`config.mk`:
```
export PLATFORM = asap7
export DESIGN_NAME = dft_frame_sequencer
export DESIGN_NICKNAME = d
export VERILOG_FILES = /design/src/rtl/dft_pkg.sv /design/src/rtl/dft_sample_mux.sv /design/src/rtl/dft_frame_sequencer.sv
export SDC_FILE = /design/constraint.sdc
export NUM_CORES = 1
export LEC_CHECK = 0
export ABC_AREA = 1
export BUFFER_PORTS_ARGS = -buffer_cell BUFx2_ASAP7_75t_R
export CAP_MARGIN = 20
export CORE_MARGIN = 1.2
export CORE_UTILIZATION = 35
export CORNER = TC
export CTS_CLUSTER_SIZE = 8
export DETAILED_ROUTE_END_ITERATION = 16
export GPL_ROUTABILITY_DRIVEN = 0
export GPL_TIMING_DRIVEN = 0
export HOLD_SLACK_MARGIN = 12.0
export SKIP_CTS_REPAIR_TIMING = 1
export SLEW_MARGIN = 30
export SYNTH_ARGS = -nofsm -noshare
export SYNTH_HDL_FRONTEND = slang
export SYNTH_SLANG_ARGS = --single-unit
```
`constraint.sdc`:
```
# times in ps, capacitances in fF
create_clock -name clk -period 390 [get_ports clk]
set_input_delay 19.5 -clock clk [delete_from_list [all_inputs] [get_ports clk]]
set_output_delay 19.5 -clock clk [all_outputs]
set_load 1 [all_outputs]
```
`src/rtl/dft_pkg.sv`:
```
// Shared definitions for the DFT frame sequencer: sizes, float constants,
// FSM state encoding and the 4-bit index bit-reversal helper.
package dft_pkg;

    localparam int N_PTS = 16;
    localparam int W     = 32;

    localparam logic [31:0] FP_ZERO = 32'h0000_0000;
    localparam logic [31:0] FP_ONE  = 32'h3F80_0000;

    typedef enum logic [2:0] {
        IDLE,
        LOAD,
        STREAM,
        WAIT_CORE,
        DONE
    } state_t;

    function automatic logic [3:0] bitrev4(input logic [3:0] v);
        return {v[0], v[1], v[2], v[3]};
    endfunction

endpackage

```
`src/rtl/dft_sample_mux.sv`:
```
// Selects one sample from the captured frame for the current stream count.
// Optional feature macro: DFT_BITREV_ORDER_EN (bit-reversed emission order).
module dft_sample_mux #(
    parameter int N_PTS = dft_pkg::N_PTS,
    parameter int W     = dft_pkg::W
) (
    input  logic [N_PTS*W-1:0] frame,
    input  logic [3:0]         cnt,
    output logic [W-1:0]       sample,
    output logic [3:0]         idx
);
    import dft_pkg::*;

    logic [W-1:0] words [N_PTS];

    always_comb begin
        for (int unsigned j = 0; j < N_PTS; j++) begin
            words[j] = frame[j*W +: W];
        end
    end

`ifdef DFT_BITREV_ORDER_EN
    assign idx = bitrev4(cnt);
`else
    assign idx = cnt;
`endif

    assign sample = words[idx];

endmodule

```
`src/rtl/dft_frame_sequencer.sv`:
```
// Captures a 16-point test frame and streams it to a DFT core, then waits for
// the core's completion pulse. Optional feature macro: DFT_BITREV_ORDER_EN.
module dft_frame_sequencer #(
    parameter int N_PTS = dft_pkg::N_PTS,
    parameter int W     = dft_pkg::W
) (
    input  logic               clk,
    input  logic               rst_n,
    input  logic               start_i,
    input  logic [2:0]         set_sel_i,
    input  logic               abort_i,
    output logic [2:0]         set_sel_o,
    input  logic [N_PTS*W-1:0] samples_i,
    output logic [W-1:0]       sample_o,
    output logic [3:0]         sample_idx_o,
    output logic               sample_valid_o,
    input  logic               sample_ready_i,
    output logic               sample_last_o,
    input  logic               core_done_i,
    output logic               busy_o,
    output logic               frame_done_o
);
    import dft_pkg::*;

    state_t             state, state_nxt;
    logic [3:0]         cnt;
    logic [N_PTS*W-1:0] frame;
    logic               valid_q;
    logic               xfer;
    logic               cnt_last;

    assign xfer     = valid_q && sample_ready_i;
    assign cnt_last = (cnt == 4'(N_PTS - 1));

    always_ff @(posedge clk or negedge rst_n) begin
        if (!rst_n) begin
            state <= IDLE;
        end else begin
            state <= state_nxt;
        end
    end

    always_comb begin
        state_nxt = state;
        if (abort_i) begin
            state_nxt = IDLE;
        end else begin
            case (state)
                IDLE:      if (start_i) state_nxt = LOAD;
                LOAD:      state_nxt = STREAM;
                STREAM:    if (xfer && cnt_last) state_nxt = WAIT_CORE;
                WAIT_CORE: if (core_done_i) state_nxt = DONE;
                DONE:      state_nxt = IDLE;
                default:   state_nxt = IDLE;
            endcase
        end
    end

    // Abort also masks the completion pulse if it lands in DONE.
    always_comb begin
        busy_o       = (state != IDLE);
        frame_done_o = (state == DONE) && !abort_i;
    end

    // Valid is registered, so the first beat appears one cycle after STREAM entry.
    always_ff @(posedge clk or negedge rst_n) begin
        if (!rst_n) begin
            set_sel_o <= '0;
            frame     <= {N_PTS{FP_ZERO}};
            cnt       <= '0;
            valid_q   <= 1'b0;
        end else if (abort_i) begin
            cnt     <= '0;
            valid_q <= 1'b0;
        end else begin
            if (state == IDLE && start_i) begin
                set_sel_o <= set_sel_i;
            end
            if (state == LOAD) begin
                frame <= samples_i;
            end
            if (state == STREAM) begin
                if (xfer) begin
                    cnt <= cnt + 4'd1;
                end
                valid_q <= !(xfer && cnt_last);
            end else begin
                valid_q <= 1'b0;
            end
        end
    end

    dft_sample_mux #(
        .N_PTS (N_PTS),
        .W     (W)
    ) u_mux (
        .frame  (frame),
        .cnt    (cnt),
        .sample (sample_o),
        .idx    (sample_idx_o)
    );

    assign sample_valid_o = valid_q;
    assign sample_last_o  = valid_q && cnt_last;

endmodule

```
# Word-level counts from Yosys, hierarchy flattened
# Cells that the tools add are included.
# word_totals
register_bits	523
in_bits	521
output_inout_bits	43
word_cells	45
# classes
addsub	1
n_lt_le_gt_ge	1
n_eq_ne	8
n_mux	13
bitwise_logic	2
n_reduce_logical	15
# ops
cell	count
binary-select mux 32 bit (select 4 bit)	1
2-to-1 mux 32 bit	2
2-to-1 mux 3 bit	4
2-to-1 mux 4 bit	3
one-hot mux 3 bit (4 select lines)	1
equality test 3 x 2 -> 1 bit (second input constant)	2
!= test 3 bit (second input constant)	2
AND reduction 2 bit	3
>= comparator 5 bit (second input constant)	1
logical AND 1 bit	5
NOT 4 -> 5 bit	1
adder 4 x 1 -> 4 bit (second input constant)	1
equality test 4 bit (second input constant)	1
nonzero test 2 bit	2
equality test 3 x 1 -> 1 bit (second input constant)	1
equality test 3 bit (second input constant)	1
logical NOT 3 bit	1
!= test 3 x 2 -> 1 bit (second input constant)	1
AND reduction 3 bit	1
nonzero test 3 bit	1
logical NOT 1 bit	2
2-to-1 mux 1 bit	2
NOT 1 bit	1

# Longest topological paths before layout
# Gate-level depths: netlist of the first run.
# depth
ltp_word	5
depth_mapped	9

# Hierarchy
# A second synthesis of the first run with hierarchy kept.
# unflattened
cells_unflattened	3441
area_unflattened_um2	450.537
# by_module_without_submodules
mod	n_inst	cells_per_inst	area_each_um2
dft_frame_sequencer	1	2248	337.833
dft_sample_mux	1	1193	112.703

# Worst setup path before layout of the first run
# No wires, ideal clock.
# synth_timing
path_type	flip-flop to flip-flop
from	register state[2]
to	register frame[429]
setup_time_ps	18.8
arrival_time_ps	234.5
required_time_ps	371.2
setup_slack_ps	136.8
stages_incl_launch_ff	8
path_buffers	3
path_cell_list	DFFASRHQNx1 -> NAND2x2 -> OR3x1 -> BUFx6f -> BUFx3 -> BUFx3 -> NAND2x1 -> OA21x2
# synth_between
elab_chain_cells	2
# synth_rtl
item	line_no	text
start: declaration	dft_frame_sequencer.sv:25	state_t state, state_nxt;
start signal: assignment	dft_frame_sequencer.sv:39	state <= state_nxt;
equality test 3 x 1 -> 1 bit	dft_frame_sequencer.sv:79	if (state == LOAD) begin
AND reduction 2 bit (no line)	--	
end signal: assignment	dft_frame_sequencer.sv:69	frame <= {N_PTS{FP_ZERO}};
end signal: assignment	dft_frame_sequencer.sv:80	frame <= samples_i;
end: declaration	dft_frame_sequencer.sv:27	logic [N_PTS*W-1:0] frame;
# No other way between the ends.
# A chain may end at the register's enable or synchronous reset.

# Worst setup path in the final report of the first run
# layout_timing
from	register cnt[0]
to	output port sample_o[29]
# layout_between
elab_chain_cells	4
# layout_rtl
item	line_no	text
start: declaration	dft_frame_sequencer.sv:26	logic [3:0] cnt;
start signal: assignment	dft_frame_sequencer.sv:84	cnt <= cnt + 4'd1;
NOT 4 -> 5 bit (implied by the code)	dft_sample_mux.sv:28	assign sample = words[idx];
binary-select mux 32 bit (select 4 bit)	dft_sample_mux.sv:28	
2-to-1 mux 32 bit (implied by the code) (2 in a row)	dft_sample_mux.sv:28	
end: declaration	dft_frame_sequencer.sv:14	output logic [W-1:0] sample_o,
# No other way between the ends. The select of a mux whose other input is x is not followed.

==> results of run 1 <==
==> state kept, by name, summed over array words and instances, names as in the netlist <==
| register | flops |
|---|---|
| sample_valid_o | 1 |
| frame | 512 |
| state | 3 |
| set_sel_o | 3 |
| cnt | 4 |
==> worst max path at each step <==
stage                   from           end  slack [ps]  depth (start not counted)
detailed placement    cnt[0]  sample_o[27]          51                          9
global route          cnt[0]  sample_o[26]         -35                         11
CTS                   cnt[0]  sample_o[27]         -62                          9
floorplan           state[2]    frame[429]         137                          7
finish                cnt[0]  sample_o[29]         -22                         10
global placement       rst_n    frame[453]        -682                          1
==> kinds of logic after synthesis <==
group           synth area share, %
other cells                  0.0104
buf+inv                        4.93
compound gates                 25.1
flops                          47.2
simple gates                   22.7
xor+xnor                     0.0381
==> cell usage in the layout (no fill, tap or decap), types with 14 or more instances in the layout <==
cell type	n
NOR2x2	17
OA21x2	512
BUFx12f	26
OAI21x1	324
INVx1	14
BUFx3	140
TIEHIx1	523
NAND2x1	550
DFFASRHQNx1	523
BUFx2	1435
NOR2x1	509
BUFx4f	24
BUFx6f	37
BUFx16f	70
AOI21x1	129
==> power groups by stage <==
stage                     logic, µW  registers (µW)  clock network (µW)
final                          3730            3420                2020
after detailed placement       3070            3420                   0
after CTS                      3080            3410                2020
after global placement         3030            3470                   0
after floorplan                2490            3320                   0
after global routing           3870            3460                2080
==> layer usage <==
metal  up-vias  global-route usage, %  wire length [µm]
M7           -                      0                 1
M6           2                      0                 4
M5          12                   5.47               842
M4         567                   6.79              2330
M3        2980                   25.6              7890
M2       20900                   29.9              5760
M1       12800                      -                 -
==> final cells by class <==
class	instances	area, µm²	share of cell area (%)
Tap cell	318	9.27	1.56
Inverter	17	0.889	0.149
Timing Repair Buffer	1462	111	18.7
Buffer	222	26.0	4.37
Tie cell	523	22.9	3.84
Clock buffer	79	24.0	4.04
Clock inverter	2	0.233	0.0392
Multi-Input combinational cell	2062	202	34.0
Sequential cell	523	198	33.3
==> worst max-delay path, delay by kind of cell, from the launching register on <==
family / cells / cell delay, ps
DFF: 1 / 59
AOI/OAI and AO/OA: 3 / 59
buffers and inverters: 5 / 118
and+or+nand+nor: 2 / 29
==> per-stage QoR <==
stage                     setup slack (ps)  util, %
after detailed placement              51.5     41.9
after global routing                 -34.7     50.1
after CTS                            -61.8     43.9
after global placement                -682     41.6
final                                -21.8     50.1
after floorplan                        137        -
==> results.toml, run 1 <==
[clock_network]
cts_buffers = 75
cts.sinks = 523
clock-root-buffer = "BUFx8"
clk_latency_ps = 105
path_clk_slew_ps = 11
h-tree-depth = 3
cts_tree = "built"
cts.path.max_buffers = 3

[logic_synthesis]
yosys-top-cells-count = "NAND2x1, NOR2x1, DFFASRHQNx1, OA21x2, OAI21x1"
synth_area_leaders = "DFFASRHQNx1, OA21x2, NAND2x1"
synth_area_um2 = 420
synth_seq_cells = 523
avgSynthCellArea_um2 = 0.149
ys_warn_count = 1
synth_top_area_cell = "DFFASRHQNx1"
ys_seq_area_share_pct = 47.2
ys_types = 26
yosysMostFrequentCell = "NAND2x1"
async_flop_share_pct = 100
synthCells = 2825
yosysTopAreaCellShare_pct = 47.2
synth_ff_type = "DFFASRHQNx1"

[min_path]
min_to = "frame[136]"
hold_class = "in -> reg"
worstHoldStart = "samples_i[136]"
min_delay_path_depth = 2

[sta]
final_max_slew_viol_count = 0
fin_tns_setup_ps = -490
finalSetupViolCount = 32
layout_setup_ws_ps = -21.8
slew_headroom_pct = 53.2
holdWs_ps = -58.3
fin_skew_ps = 9.81
clock.fmax_ghz = 2.43
tightest_slew_ps = 150
rsz0062_at_grt = "true"
period_needed_ps = 412
hold_viol_final = 523
period_share_pct = 106

[critical_path]
endpoint_kind = "output port"
crit_chain = "BUFx6f -> INVx8 -> BUFx12f -> BUFx6f -> NOR2x2 -> OAI21x1 -> AOI21x1 -> OAI21x1 -> NAND2x1 -> BUFx3"
cp-start-kind = "flip-flop"
rr_startpoint = "state[2]"
cpPeakStageDelay_ps = 59
critPathMaxFanout = 10
ff2ff_path_depth = 8
critPathKind = "reg -> out"
required_ps = 371
cp_slowest_cell = "DFFASRHQNx1"
r2r_end = "frame[254]"
critical_path_arrival_ps = 392
r2r_slack_ps = 61

[floorplan]
die_w_um = 37.1
rows = 127
core_area_um2 = 1190
die_h_um = 37.1
ios = 564
start_util_pct = 35.4
dieArea_um2 = 1370

[routing]
wl_um = 16800
first_pass_iters = 4
antenna_left = 0
num_vias = 37300
wire_per_inst_um = 3.23
via_per_inst = 7.16
drc = 0
drt-initial-drc-count = 582

[layout]
nNetsFinal = 5407
synthToLayoutAreaGrowth_pct = 41.5
antenna_cells = 0
fillCellCount = 6430
layout-drive-gt1-share_pct = 47.1
stdcell_count = 5208
design_area_um2 = 595

[placement]
postPlaceCellArea_um2 = 497
port_buffers = 563
dp_hpwl_um = 12900
dp.cells = 4236

[power_and_ir_drop]
combPwrFrac_pct = 40.6
irDropWorstVdd_mv = 4.95
swShare_pct = 33.0
p_seq_share_pct = 37.4
switching_power_uw = 3020
p_total_uw = 9170
p_clk_share_pct = 22.0
power.density_nw_per_um2 = 15400
p_int_uw = 6140
power.leakage_uw = 0.485

[grt]
grt_start_max_net_pins = 68
grt_pass1_wl_um = 21500
grt_pass1_vias = 28300
grt.total_usage_pct = 13.7
grt_remaining_overflow = 0

[run_status]
status = "finished with violations"
violations = "hold timing, setup timing"

[flow_run]
max_cap_viol_count = 0
(Power assumes the default switching activity.)
==> run 2, diff against run 1 <==
--- a/config.mk
+++ b/config.mk
@@ -8,6 +8,7 @@
 export ABC_AREA = 1
 export BUFFER_PORTS_ARGS = -buffer_cell BUFx2_ASAP7_75t_R
 export CAP_MARGIN = 20
+export CORE_ASPECT_RATIO = 1.1
 export CORE_MARGIN = 1.2
 export CORE_UTILIZATION = 35
 export CORNER = TC
@@ -16,6 +17,7 @@
 export GPL_ROUTABILITY_DRIVEN = 0
 export GPL_TIMING_DRIVEN = 0
 export HOLD_SLACK_MARGIN = 12.0
+export PLACE_DENSITY = 0.61
 export SKIP_CTS_REPAIR_TIMING = 1
 export SLEW_MARGIN = 30
 export SYNTH_ARGS = -nofsm -noshare
==> constraint.sdc (replaced) <==
# times in ps, capacitances in fF
create_clock -name clk -period 390 [get_ports clk]
set_input_delay 78 -clock clk [delete_from_list [all_inputs] [get_ports clk]]
set_output_delay 78 -clock clk [all_outputs]
set_load 1 [all_outputs]
==> results.toml, run 2 (synthesis results as in run 1) <==
[run_status]
status = "finished with violations"
violations = "hold timing, setup timing"

[clock_network]
cts_tree = "built"
cts_buffers = 75
cts.sinks = 523
path_clk_slew_ps = 10
cts.path.max_buffers = 3
h-tree-depth = 3
clk_latency_ps = 107
clock-root-buffer = "BUFx8"

[floorplan]
die_h_um = 38.8
ios = 564
die_w_um = 35.4
rows = 134
core_area_um2 = 1190
dieArea_um2 = 1370
start_util_pct = 35.2

[layout]
synthToLayoutAreaGrowth_pct = 41.6
top_register = "frame"
final_common_cell = "BUFx2"
nNetsFinal = 5403
largest_reg_flops = 512
postLayoutCoreUtil_pct = 49.9
layout-drive-gt1-share_pct = 47.0
layout_common_cells = "BUFx2, NAND2x1, DFFASRHQNx1, TIEHIx1, NOR2x1"
reg_top3 = "frame (512), cnt (4)"
antenna_cells = 0

[critical_path]
ff2ff_path_depth = 7
endpoint_kind = "output port"
required_ps = 312
rr_startpoint = "state[2]"
critPathKind = "reg -> out"
cp-start-kind = "flip-flop"
critPathMaxFanout = 10
critical_path_arrival_ps = 398
r2r_slack_ps = 76
r2r_end = "frame[250]"

[grt]
grt_pass1_vias = 28500
grt_pass1_wl_um = 21300
grt_remaining_overflow = 0
grt.total_usage_pct = 13.7
grt_start_max_net_pins = 68

[sta]
fin_skew_ps = 9.89
period_share_pct = 122
rsz0062_at_grt = "true"
period_needed_ps = 476
finalSetupViolCount = 32
hold_viol_final = 11
tightest_slew_ps = 163
fin_tns_setup_ps = -2443
final_max_slew_viol_count = 0
clock.fmax_ghz = 2.10
layout_setup_ws_ps = -85.9
holdWs_ps = -1.53
slew_headroom_pct = 49.0

[placement]
dp_hpwl_um = 12800
port_buffers = 563

[routing]
drt-initial-drc-count = 507
first_pass_iters = 5
antenna_left = 0
via_per_inst = 7.16
wl_um = 16700
num_vias = 37400
drc = 0
wire_per_inst_um = 3.19

[min_path]
min_delay_path_depth = 2
min_to = "frame[277]"
worstHoldStart = "samples_i[277]"
hold_class = "in -> reg"

[power_and_ir_drop]
power.leakage_uw = 0.480
irDropWorstVdd_mv = 4.97
power.density_nw_per_um2 = 14700

[flow_run]
max_cap_viol_count = 0
==> run 2: how the worst max path moves through the flow <==
stage | start | end | cells after the start
floorplan | cnt[0] | sample_o[30] | 9
global placement | rst_n | frame[155] | 1
detailed placement | cnt[0] | sample_o[30] | 9
CTS | cnt[0] | sample_o[30] | 9
global route | cnt[0] | sample_o[14] | 10
finish | cnt[0] | sample_o[16] | 10
==> run 2: power by group <==
group,leakage [µW],internal (µW),switching (µW),total [µW]
registers,0.0999,2730,679,3410
logic,0.341,1780,1510,3290
clock network,0.0386,1290,747,2040
total,0.480,5800,2940,8740
==> run 2: routing by layer <==
layer | vias to the layer above | GRT usage [%] | wire, µm | share of wire [%]
M2 | 21100 | 29.2 | 5600 | 34
M3 | 3013 | 26.3 | 8070 | 48
M6 | 4 | 0.424 | 65 | 0.39
M4 | 500 | 5.89 | 2090 | 13
M1 | 12800 | - | - | -
M7 | - | 0.106 | 0 | 0
M5 | 19 | 6.07 | 822 | 4.9
==> run 2: per-stage QoR <==
stage                     worst slack, ps  cells  hold slack [ps]  instance area, µm²  power, µW
final                               -85.9   5224            -1.53                 595       8740
after global routing                -98.1   5224            -8.75                 595       8970
after CTS                            -132   4337            -28.9                 523       8530
after detailed placement            -9.70   4254             71.4                 498       6490
after floorplan                      80.4   3347             56.8                 443       5810
after global placement               -764   4246             70.9                 494       6500
==> run 2: final cells by class <==
class                   instances  area [µm²]
plain buffers                 222        25.9
clock buffers                  78        23.7
clock inverters                 5        1.37
fillers                      6284         598
inverters                      17       0.933
multi-input cells            2062         202
flip-flops and latches        523         198
well taps                     336        9.80
tie cells                     523        22.9
repair buffers               1458         110
==> run 2: worst max-delay path, stage by stage (launching register included) <==
cell and delay [ps]:
DFFASRHQNx1 58, BUFx6f 28, INVx8 15, BUFx6f 26
BUFx12f 22, NOR2x1 14, OAI21x1 28, AOI21x1 19
OAI21x1 27, NAND2x1 17, BUFx2 23
